File: src/rtl/button_event_gen_pkg.sv
// Shared types and 50 MHz default counts for the button event generator.
package btn_event_pkg;

  typedef enum logic [1:0] {
    IDLE    = 2'd0,
    PRESSED = 2'd1,
    LONG    = 2'd2
  } btn_state_e;

  localparam int unsigned DEF_LONG_CYCLES   = 50_000_000;
  localparam int unsigned DEF_REPEAT_CYCLES = 10_000_000;
  localparam int unsigned DEF_CNT_WIDTH     = 26;

endpackage

File: src/rtl/button_event_gen_if.sv
// Button level in, event pulses out; slave side is the event generator.
interface button_event_gen_if;
  logic btn_in;
  logic press_pulse;
  logic long_pulse;
  logic repeat_pulse;
  logic held;

  modport master (
    output btn_in,
    input  press_pulse, long_pulse, repeat_pulse, held
  );

  modport slave (
    input  btn_in,
    output press_pulse, long_pulse, repeat_pulse, held
  );
endinterface

File: src/rtl/button_event_gen_cnt.sv
// Loadable up-counter register; load has priority over increment.
module button_event_gen_cnt #(
  parameter int unsigned WIDTH = 8
) (
  input  logic             clk,
  input  logic             async_nreset,
  input  logic             load,
  input  logic             inc,
  input  logic [WIDTH-1:0] data_in,
  output logic [WIDTH-1:0] q
);

  always_ff @(posedge clk or negedge async_nreset) begin
    if (!async_nreset) begin
      q <= '0;
    end else if (load) begin
      q <= data_in;
    end else if (inc) begin
      q <= q + 1'b1;
    end
  end

endmodule

File: src/rtl/button_event_gen.sv
// Debounced button level -> short/long/auto-repeat single-cycle pulses.
// Auto-repeat is built only when BUTTON_AUTOREPEAT_EN is defined.
module button_event_gen
  import btn_event_pkg::*;
#(
  parameter int unsigned LONG_CYCLES   = DEF_LONG_CYCLES,
  parameter int unsigned REPEAT_CYCLES = DEF_REPEAT_CYCLES,
  parameter int unsigned CNT_WIDTH     = DEF_CNT_WIDTH
) (
  input  logic                 clk,
  input  logic                 async_nreset,
  button_event_gen_if.slave    bus
);

  if (LONG_CYCLES < 2 || REPEAT_CYCLES < 2) begin : g_param_check
    $error("button_event_gen: LONG_CYCLES and REPEAT_CYCLES must be >= 2");
  end

  // The counter is cleared on the edge that samples the first 1, so it lags the
  // number of sampled highs by one; comparing with LONG_CYCLES-2 fires on edge E0+LONG_CYCLES-1.
  localparam logic [CNT_WIDTH-1:0] LONG_LAST = CNT_WIDTH'(LONG_CYCLES - 2);

  btn_state_e           state;
  btn_state_e           state_nxt;
  logic [CNT_WIDTH-1:0] cnt;
  logic                 press_hit;
  logic                 long_hit;
  logic                 rep_hit;
  logic                 cnt_load;
  logic                 cnt_inc;

  always_comb begin
    state_nxt = state;
    press_hit = 1'b0;
    long_hit  = 1'b0;
    rep_hit   = 1'b0;
    case (state)
      IDLE: begin
        if (bus.btn_in) state_nxt = PRESSED;
      end
      PRESSED: begin
        if (!bus.btn_in) begin
          state_nxt = IDLE;
          press_hit = 1'b1;
        end else if (cnt == LONG_LAST) begin
          state_nxt = LONG;
          long_hit  = 1'b1;
        end
      end
      LONG: begin
        if (!bus.btn_in) begin
          state_nxt = IDLE;
        end
`ifdef BUTTON_AUTOREPEAT_EN
        else if (cnt == CNT_WIDTH'(REPEAT_CYCLES - 1)) begin
          rep_hit = 1'b1;
        end
`endif
      end
      default: state_nxt = IDLE;
    endcase
  end

  assign cnt_load = (state_nxt != state) || rep_hit;
`ifdef BUTTON_AUTOREPEAT_EN
  assign cnt_inc  = (state == PRESSED) || (state == LONG);
`else
  assign cnt_inc  = (state == PRESSED);
`endif

  button_event_gen_cnt #(
    .WIDTH (CNT_WIDTH)
  ) u_hold_cnt (
    .clk          (clk),
    .async_nreset (async_nreset),
    .load         (cnt_load),
    .inc          (cnt_inc),
    .data_in      ('0),
    .q            (cnt)
  );

  always_ff @(posedge clk or negedge async_nreset) begin
    if (!async_nreset) begin
      state           <= IDLE;
      bus.press_pulse <= 1'b0;
      bus.long_pulse  <= 1'b0;
      bus.held        <= 1'b0;
    end else begin
      state           <= state_nxt;
      bus.press_pulse <= press_hit;
      bus.long_pulse  <= long_hit;
      bus.held        <= (state_nxt != IDLE);
    end
  end

`ifdef BUTTON_AUTOREPEAT_EN
  always_ff @(posedge clk or negedge async_nreset) begin
    if (!async_nreset) bus.repeat_pulse <= 1'b0;
    else               bus.repeat_pulse <= rep_hit;
  end
`else
  assign bus.repeat_pulse = 1'b0;
`endif

endmodule
File: src/flat_wrapper.sv
// flat-port wrapper written by rule: the top's interface ports become plain ports
module button_event_gen_flat import btn_event_pkg::*;
#(
  parameter int unsigned LONG_CYCLES   = DEF_LONG_CYCLES,
  parameter int unsigned REPEAT_CYCLES = DEF_REPEAT_CYCLES,
  parameter int unsigned CNT_WIDTH     = DEF_CNT_WIDTH
)
  (clk, async_nreset, bus_btn_in, bus_press_pulse, bus_long_pulse, bus_repeat_pulse, bus_held);
  button_event_gen_if bus_i ();
  input  logic clk;
  input  logic async_nreset;
  input wire logic [$bits(bus_i.btn_in)-1:0] bus_btn_in;
  output wire logic [$bits(bus_i.press_pulse)-1:0] bus_press_pulse;
  output wire logic [$bits(bus_i.long_pulse)-1:0] bus_long_pulse;
  output wire logic [$bits(bus_i.repeat_pulse)-1:0] bus_repeat_pulse;
  output wire logic [$bits(bus_i.held)-1:0] bus_held;
  assign bus_i.btn_in = bus_btn_in;
  assign bus_press_pulse = bus_i.press_pulse;
  assign bus_long_pulse = bus_i.long_pulse;
  assign bus_repeat_pulse = bus_i.repeat_pulse;
  assign bus_held = bus_i.held;
  button_event_gen #(.LONG_CYCLES(LONG_CYCLES), .REPEAT_CYCLES(REPEAT_CYCLES), .CNT_WIDTH(CNT_WIDTH)) u_core (.clk(clk), .async_nreset(async_nreset), .bus(bus_i));
endmodule
File: config.mk
export PLATFORM = ihp-sg13g2
export DESIGN_NAME = button_event_gen_flat
export DESIGN_NICKNAME = d
export VERILOG_FILES = /design/src/rtl/button_event_gen_pkg.sv /design/src/rtl/button_event_gen_if.sv /design/src/rtl/button_event_gen_cnt.sv /design/src/rtl/button_event_gen.sv /design/src/flat_wrapper.sv
export SDC_FILE = /design/constraint.sdc
export NUM_CORES = 1
export LEC_CHECK = 0
export ABC_AREA = 1
export CAP_MARGIN = 10
export CORE_MARGIN = 20
export CORE_UTILIZATION = 44
export CTS_CLUSTER_SIZE = 7
export DETAILED_ROUTE_END_ITERATION = 6
export DONT_BUFFER_PORTS = 1
export PLACE_DENSITY = 0.69
export SKIP_LAST_GASP = 1
export SLEW_MARGIN = 10
export SYNTH_ARGS = -nofsm -noshare
export SYNTH_HDL_FRONTEND = slang
export SYNTH_SLANG_ARGS = --single-unit
File: constraint.sdc
create_clock -name clk -period 2.91 [get_ports clk]
set_clock_uncertainty 0.1 [all_clocks]
set_input_delay 0.1455 -clock clk [delete_from_list [all_inputs] [get_ports clk]]
set_output_delay 0.1455 -clock clk [all_outputs]
set_load 0.005 [all_outputs]
=== Word level (Yosys, flattened, before mapping) ===
Cells that the tools add are included.

* Register bits: 31
* Input port bits: 3
* Output and inout port bits: 4
* Word-level logic and storage cells: 25

* Add/sub/neg operators: 1
* Equal/unequal tests: 4
* Mux-type cells: 12
* Reductions and logical operators: 3

{| class="wikitable"
|+ Operators with widths
! kind !! number
|-
| $mux W26 || 2
|-
| $add A26 B1 Y26 const B || 1
|-
| $eq A26 B26 Y1 const B || 1
|-
| $mux W2 || 4
|-
| $pmux W2 S3 || 1
|-
| $mux W1 || 5
|-
| $reduce_bool A2 Y1 || 2
|-
| $eq A2 B1 Y1 const B || 1
|-
| $eq A2 B2 Y1 const B || 1
|-
| $logic_not A2 Y1 || 1
|-
| $ne A2 B2 Y1 || 1
|}

=== Depth between registers and ports, before layout ===
Gate-level depths: netlist (run 1).

* Depth after elaboration: 6
* Gate-level depth with buffers: 17
* Gate-level depth less buffers: 17

=== Cells and area by module ===
A second synthesis (run 1) with hierarchy kept.

* Cell total of the unflattened synthesis: 214
* Area total of the unflattened synthesis: 3277.7 um2

{| class="wikitable"
|+ By module, submodules not included
! module !! times used !! cells each !! area an instance (um2) !! sequential area each (um2)
|-
| button_event_gen_cnt || 1 || 157 || 2539.2 || 1273.7
|-
| button_event_gen || 1 || 57 || 738.5 || 244.9
|}

=== Least setup slack after synthesis (run 1) ===
No wires, ideal clock.

* Path kind: register to register
* Start point: reg u_core.u_hold_cnt.q[19]
* End point: reg u_core.u_hold_cnt.q[22]
* Library setup time: 0.118 ns
* Arrival: 1.264 ns
* Required time: 2.692 ns
* Slack: 1.428 ns
* Cell stages (with the launch flop): 15
* Buffers on the path: 0
* Cells stage by stage: dfrbpq_1 -> nand2_2 -> nor2_2 -> nand2_2 -> nor2_2 -> nand2_2 -> nand2_2 -> nand2_2 -> nand2_2 -> nand2_2 -> nand2_2 -> nand3_1 -> nor3_2 -> nand3_1 -> nor2b_1

* Cells in the longest elaborated chain, start to end: 6
* Elaborated cells between the ends (all ways): 9

{| class="wikitable"
|+ Ends and longest elaborated chain
! item !! RTL line !! source
|-
| start: declaration || button_event_gen_cnt.sv:10 || <nowiki>output logic [WIDTH-1:0] q</nowiki>
|-
| start signal: assignment || button_event_gen_cnt.sv:17 || <nowiki>q <= data_in;</nowiki>
|-
| start signal: assignment || button_event_gen_cnt.sv:19 || <nowiki>q <= q + 1'b1;</nowiki>
|-
| parallel branches: the longest is 6 deep, another holds $add A26 B1 Y26 || -- ||
|}

Parallel ways; which one is timed is not known. The select of a mux whose other input is x is not followed.
A chain may end at the register's enable or synchronous reset.

=== Worst setup path in the final report (run 1) ===
Ends and elaborated chain as after synthesis.

==> results of run 1 <==
[routing by layer]
| layer | global-route usage [%] | vias to the layer above |
|---|---|---|
| Metal1 | - | 689 |
| Metal2 | 11.9 | 548 |
| Metal3 | 7.35 | 27 |
| Metal4 | 0 | 2 |
| Metal5 | 0 | - |
[stage by stage]
step | power (mW) | std cells | hold slack, ps | setup WS [ps] | cell area [sq um]
after global routing | 0.855 | 215 | 29.9 | 989 | 3120
after floorplan | 0.607 | 199 | 101 | 1430 | 2920
after CTS | 0.832 | 210 | 13.9 | 1140 | 3090
final | 0.828 | 215 | 25.6 | 1140 | 3120
after detailed placement | 0.612 | 198 | 105 | 1160 | 2920
after global placement | 0.612 | 198 | 103 | 1250 | 2920
[placed cells by master (no fill, tap or decap)]
master          n
a21oi_1         6
a221oi_1        2
a22oi_1         1
and2_1          2
and3_1          1
buf_1           7
buf_4           9
dfrbpq_1       31
dlygate4sd3_1   2
inv_1          27
inv_2           4
inv_4           1
nand2_1        23
nand2_2        13
nand2b_1        3
nand3_1         7
nand4_1         4
nor2_1         30
nor2_2          7
nor2b_1         6
nor2b_2         2
nor3_1         19
nor3_2          2
nor4_1          2
o21ai_1         3
tielo           1
[power by group through the flow]
stage | clock (mW) | combinational [mW] | sequential, mW
CTS | 0.219 | 0.0277 | 0.586
floorplan | 0 | 0.0163 | 0.590
finish | 0.214 | 0.0294 | 0.585
global route | 0.237 | 0.0328 | 0.585
global placement | 0 | 0.0198 | 0.592
detailed placement | 0 | 0.0205 | 0.592
[registers in the layout (all words and copies together), names as in the netlist]
signal                  cells
u_core.bus.press_pulse      1
u_core.u_hold_cnt.q        26
u_core.state                2
u_core.bus.held             1
u_core.bus.long_pulse       1
[final cells by class]
type | instances | area (sq um) | area share [%]
tie | 1 | 7.26 | 0.232
clock inverter | 1 | 5.44 | 0.174
inverter | 31 | 181 | 5.81
timing repair buffer | 9 | 83.5 | 2.67
clock buffer | 9 | 131 | 4.18
sequential | 31 | 1520 | 48.6
multi-input combinational | 133 | 1200 | 38.3
[worst min path at each step]
| stage | start | endpoint | slack (ps) | cells after the start |
|---|---|---|---|---|
| after detailed placement | bus_btn_in | u_core.bus.press_pulse | 110 | 1 |
| after CTS | bus_btn_in | u_core.state[0] | 10 | 4 |
| after global routing | bus_btn_in | u_core.state[0] | 30 | 4 |
| after global placement | bus_btn_in | u_core.bus.press_pulse | 100 | 1 |
| final | bus_btn_in | u_core.state[0] | 30 | 4 |
| after floorplan | bus_btn_in | u_core.bus.press_pulse | 100 | 1 |
[logic make-up (layout without fill, tap and decap cells)]
logic type             count (synthesis)  count (layout)  synth area share (%)
AND/OR/NAND/NOR                      121             121                  36.7
buffers and inverters                 34              50                  6.95
flip-flops                            31              31                  51.9
other                                  1               1                 0.248
AO/OA/AOI/OAI                         12              12                  4.16
[critical path, cell delays in order (launching register included)]
cell and delay (ps):
dfrbpq_1 220, nand2_2 110, nor2_2 80, nand2_2 60, nor2_2 60, nand2_2 80
nand2_2 50, nand2_2 50, nand2_2 30, nand2_2 110, nand2_2 80, nand3_1 180
nor3_2 230, nand3_1 120, nor2b_1 90
==> qor.csv, run 1 <==
metric,value,unit
status,finished clean,
CP Class,register to register,
vias post-DR,1266,
WP data arrival,1770,ps
Initial DRT Pass Iterations,4,
# hold bufs at CTS,2,
Die ar.,14800,sq um
"Seq/Total Area, Yosys",51.9,%
worst skew pair latency,220,ps
Synth Register Bits,31,
core region area,6130,sq um
reg-to-reg endpoint,u_core.u_hold_cnt.q[22],
fin nets,219,
TritonCTS Buffers,9,
Slew headroom,90.7,%
leading area contributor after synthesis,dfrbpq_1,
"Reg clk slew, reported paths",40,ps
synthesized cell area,2920,sq um
Final Hold Fails,0,
final core area utilization,50.9,%
peak supply drop,2.03,mV
Worst Path Max Fanout,7,
Residual DRC,0,
leakage power,200,nW
clock sink count,31,
WL final,4480,um
Max Cap Viol,0,
CP endpoint,u_core.u_hold_cnt.q[22],
vias in the first global route,1318,
setup TNS,0,ps
Synth cell types,24,
Syn-to-layout area delta,6.76,%
Hold Path Class,input port to register,
Iteration-0 DRC Markers,49,
GR Overflow Total,0,
HPWL Detailed,3180,um
Gate Count Post-Synth,199,
"antenna viol nets, final",0,
GRT Total Usage,4.68,%
vias per cell,5.89,
Clock power frac,25.8,%
sequential share of power,70.6,%
synth top area cells,"dfrbpq_1, nor2_1, nor3_1",
Post-Syn Nets,202,
initial antenna violation count,0,
CTS tree,built,
clk root buf,buf_4,
DR top layer,Metal5,
Tcrit/Tclk final,60.7,%
"Req. time, crit path",2910,ps
reg2reg setup slack,1140,ps
I/O Pins,7,
Tmin final,1770,ps
endpoint class of the critical path,register,
share of layout cells above drive strength 1,17.7,%
# resized after CTS,0,
setup bufs post-CTS,0,
Longest Clk Path Bufs,2,
die span in x,122,um
Most used DFF post-synth,dfrbpq_1,
Tap Count,0,
fmax,0.566,GHz
max-fanout violation count,0,
RSZ-0062 raised after global routing,false,
Inserted Diodes,0,
most numerous cell in the Yosys netlist,dfrbpq_1,
Switching Share,15.0,%
PwrDens,265,nW/um^2
synth cell count leaders,"dfrbpq_1, nor2_1, inv_1",
Pint,0.704,mW
die height,122,um
Max Slew Vio Count,0,
Synth top area share,51.9,%
Metal3 WL post-DR,1990,um
combinational fraction of design power,3.5,%
Syn. warnings,1,
Critical path origin,u_core.u_hold_cnt.q[19],
setup violators final,0,
filler cell count,354,
DR WL/cell,20.9,um
syn_area_per_cell,14.7,sq um
R2R depth,14,
Metal4 Routed Length,125,um
first-pass GRT wire length,7420,um
Critical Path Source Type,register,
# rows,20,
initial core utilization,47.7,%
gpl congestion,0.461,
switching power,0.124,mW
largest net degree at the start of global routing,32,
Metal2 wire length,2360,um
Least-Margin Pin Slew,232,ps
Buffers on Ports,0,
RR Startpoint,u_core.u_hold_cnt.q[19],
H-tree depth,3,
Power figures use the tool's default switching activity.
==> run 2, diff against run 1 <==
clock period = 1.65 ns   (was 2.91 ns; I/O delays follow)
==> run 2 against run 1 <==
Compared with the run above:
- sequential power grew 76%
- register-to-register slack worse by 1100 ps
- wire length fell by 1.8%
- via count is 2.6% higher
- first-iteration DRC count is 22% higher
- worst hold slack improved by 170 ps
- largest cell class unchanged
- largest power group unchanged
==> qor.csv, run 2 (synthesis results as in run 1) <==
metric,value,unit,change
status,finished clean,,unchanged
CP Class,register to register,,unchanged
DR WL/cell,19.4,um,was 20.9 um
endpoint class of the critical path,register,,unchanged
max-fanout violation count,0,,unchanged
Slew headroom,90.8,%,was 90.7%
Hold Path Class,register to register,,was input port to register
RSZ-0062 raised after global routing,true,,was false
critical path buffer and inverter count,2,,was 0
fin nets,231,,was 219
top flop regs,"u_core.u_hold_cnt.q x26, u_core.state x2",,unchanged
GRT Metal4 Usage,0,%,unchanged
gr busiest metal,Metal2,,unchanged
combinational fraction of design power,3.9,%,was 3.5%
first-pass GRT wire length,6940,um,was 7420 um
Syn-to-layout area delta,11.7,%,was 6.76%
share of layout cells above drive strength 1,24.7,%,was 17.7%
placed insts,206,,was 198
"critical path, cell by cell",inv_1 > nand3_1 > nor2_2 > nand2_2 > nand2_2 > nand2_2 > nand2_2 > nand2_2 > nand2_2 > nand3_1 > nor3_2 > buf_2 > a21oi_1 > nor2b_1,,was nand2_2 > nor2_2 > nand2_2 > nor2_2 > nand2_2 > nand2_2 > nand2_2 > nand2_2 > nand2_2 > nand2_2 > nand3_1 > nor3_2 > nand3_1 > nor2b_1
WL final,4400,um,was 4480 um
WHS Path Cells,2,,was 4
Max Slew Vio Count,0,,unchanged
Inserted Diodes,0,,unchanged
Residual DRC,0,,unchanged
die height,122,um,unchanged
largest net degree at the start of global routing,32,,unchanged
I/O Pins,7,,unchanged
worst skew pair latency,220,ps,about the same
grt Metal3 use,7.47,%,was 7.35%
GR Overflow Total,0,,unchanged
initial core utilization,47.7,%,unchanged
core region area,6130,sq um,unchanged
min-delay src,u_core.u_hold_cnt.q[20],,was bus_btn_in
Buffers on Ports,0,,unchanged
CTS tree,built,,unchanged
initial antenna violation count,0,,unchanged
TritonCTS Buffers,9,,unchanged
Least-Margin Pin Slew,230,ps,was 232 ps
clk root buf,buf_4,,unchanged
peak supply drop,4.06,mV,was 2.03 mV
"commonest cells after routing, fill and taps aside","nor2_1, inv_1, dfrbpq_1, nand2_1, nor3_1",,"was dfrbpq_1, nor2_1, inv_1, nand2_1, nor3_1"
"commonest non-fill, non-tap cell in the layout",nor2_1,,was dfrbpq_1
Critical Path Source Type,register,,unchanged
Tcrit/Tclk final,95.4,%,was 60.7%
Tap Count,0,,unchanged
WP data arrival,1580,ps,was 1770 ps
RR Startpoint,u_core.u_hold_cnt.q[18],,was u_core.u_hold_cnt.q[19]
HPWL Detailed,3090,um,was 3180 um
setup violators final,0,,unchanged
H-tree depth,3,,unchanged
leakage power,190,nW,was 200 nW
Final Hold Fails,0,,unchanged
GR Util Metal2,10.6,%,was 11.9%
R2R depth,14,,unchanged
"Req. time, crit path",1650,ps,was 2910 ps
destination of the worst hold path,u_core.u_hold_cnt.q[20],,was u_core.state[0]
reg-to-reg endpoint,u_core.u_hold_cnt.q[20],,was u_core.u_hold_cnt.q[22]
Longest Clk Path Bufs,2,,unchanged
fmax,0.635,GHz,was 0.566 GHz
Worst Path Max Fanout,5,,was 7
vias in the first global route,1281,,was 1318
final core area utilization,53.3,%,was 50.9%
Switching Share,14.4,%,was 15.0%
slowest CP cell,dfrbpq_1,,was nor3_2
Pwr Total,1.46,mW,was 0.828 mW
"antenna viol nets, final",0,,unchanged
Die ar.,14800,sq um,unchanged
gpl congestion,0.462,,was 0.461
Tmin final,1570,ps,was 1770 ps
GRT Total Usage,4.42,%,was 4.68%
Initial DRT Pass Iterations,5,,was 4
Critical Path Most Common Cell,nand2_2,,unchanged
Max Cap Viol,0,,unchanged
worst hold margin,198,ps,was 25.6 ps
PwrDens,447,nW/um^2,was 265 nW/um^2
Crit path max-delay family,simple AND/OR/NAND/NOR gates,,unchanged
Top reg by flops,u_core.u_hold_cnt.q,,unchanged
# rows,20,,unchanged
Largest register FFs,26,,unchanged
Clock power frac,25.3,%,was 25.8%
Iteration-0 DRC Markers,60,,was 49
"Reg clk slew, reported paths",40,ps,about the same
Pint,1.25,mW,was 0.704 mW
vias per cell,5.72,,was 5.89
switching power,0.211,mW,was 0.124 mW
clock sink count,31,,unchanged
die span in x,122,um,unchanged
sequential share of power,70.8,%,was 70.6%
Post-Layout Cell Count,227,,was 215
CP peak stage delay,200,ps,was 230 ps
vias post-DR,1299,,was 1266
reg2reg setup slack,80,ps,was 1140 ps
[run 2: changes by cell type in the layout (fill, tap and decap cells not counted)]
cell	before	now
buf_2	0	2
dfrbpq_2	0	9
buf_8	0	1
nor2_2	7	9
nand2_2	13	15
buf_1	7	16
inv_1	27	26
inv_2	4	5
nor2b_1	6	5
nand2_1	23	21
dfrbpq_1	31	22
nor2_1	30	28
nor2b_2	2	3
[run 2: layout make-up]
| class | count | area, sq um |
|---|---|---|
| tie cells | 1 | 7.26 |
| clock inverters | 1 | 5.44 |
| clock buffers | 9 | 131 |
| inverters | 31 | 183 |
| flip-flops and latches | 31 | 1530 |
| multi-input cells | 133 | 1210 |
| fillers | 362 | 2870 |
| repair buffers | 21 | 191 |
[run 2: worst max path at each step]
| stage | startpoint | end | slack, ps | cells after the start |
|---|---|---|---|---|
| after floorplan | u_core.u_hold_cnt.q[19] | u_core.u_hold_cnt.q[22] | 170 | 14 |
| after global placement | u_core.state[0] | u_core.u_hold_cnt.q[12] | 50 | 14 |
| after detailed placement | u_core.state[0] | u_core.u_hold_cnt.q[12] | 70 | 14 |
| after CTS | u_core.state[0] | u_core.u_hold_cnt.q[12] | 40 | 14 |
| after global routing | u_core.u_hold_cnt.q[9] | u_core.u_hold_cnt.q[22] | -30 | 17 |
| final | u_core.u_hold_cnt.q[18] | u_core.u_hold_cnt.q[20] | 80 | 14 |
[run 2: timing repair]
item                                   in CTS  in global routing
setup endpoints to repair                   0                  6
setup buffers                               0                  4
gates resized for setup                     0                 15
endpoints found under the hold margin      36                  0
hold buffers                                2                  0
[run 2: power by group through the flow]
stage	clock [mW]	sequential (mW)	combinational [mW]
detailed placement	0	1.04	0.0412
finish	0.369	1.03	0.0569
CTS	0.379	1.03	0.0542
global route	0.417	1.03	0.0642
global placement	0	1.04	0.0413
floorplan	0	1.04	0.0287
[run 2: layer usage]
layer   vias up  wire [um]
Metal5        -         20
Metal3       24       2030
Metal2      562       2180
Metal1      710          -
Metal4        3        170
[run 2: metrics by stage]
step | TNS (ps) | area [sq um] | setup WS [ps]
final | 0 | 3270 | 76.3
after global routing | -117 | 3270 | -33.9
after CTS | 0 | 3160 | 42.8
after detailed placement | 0 | 2990 | 65.2
after global placement | 0 | 2990 | 49.8
after floorplan | 0 | 2920 | 168
[run 2: tightest hold or removal path, stage by stage, from the launching register on]
cell and delay, ps:
dfrbpq_1 180, a21oi_1 50, nor2b_1 30
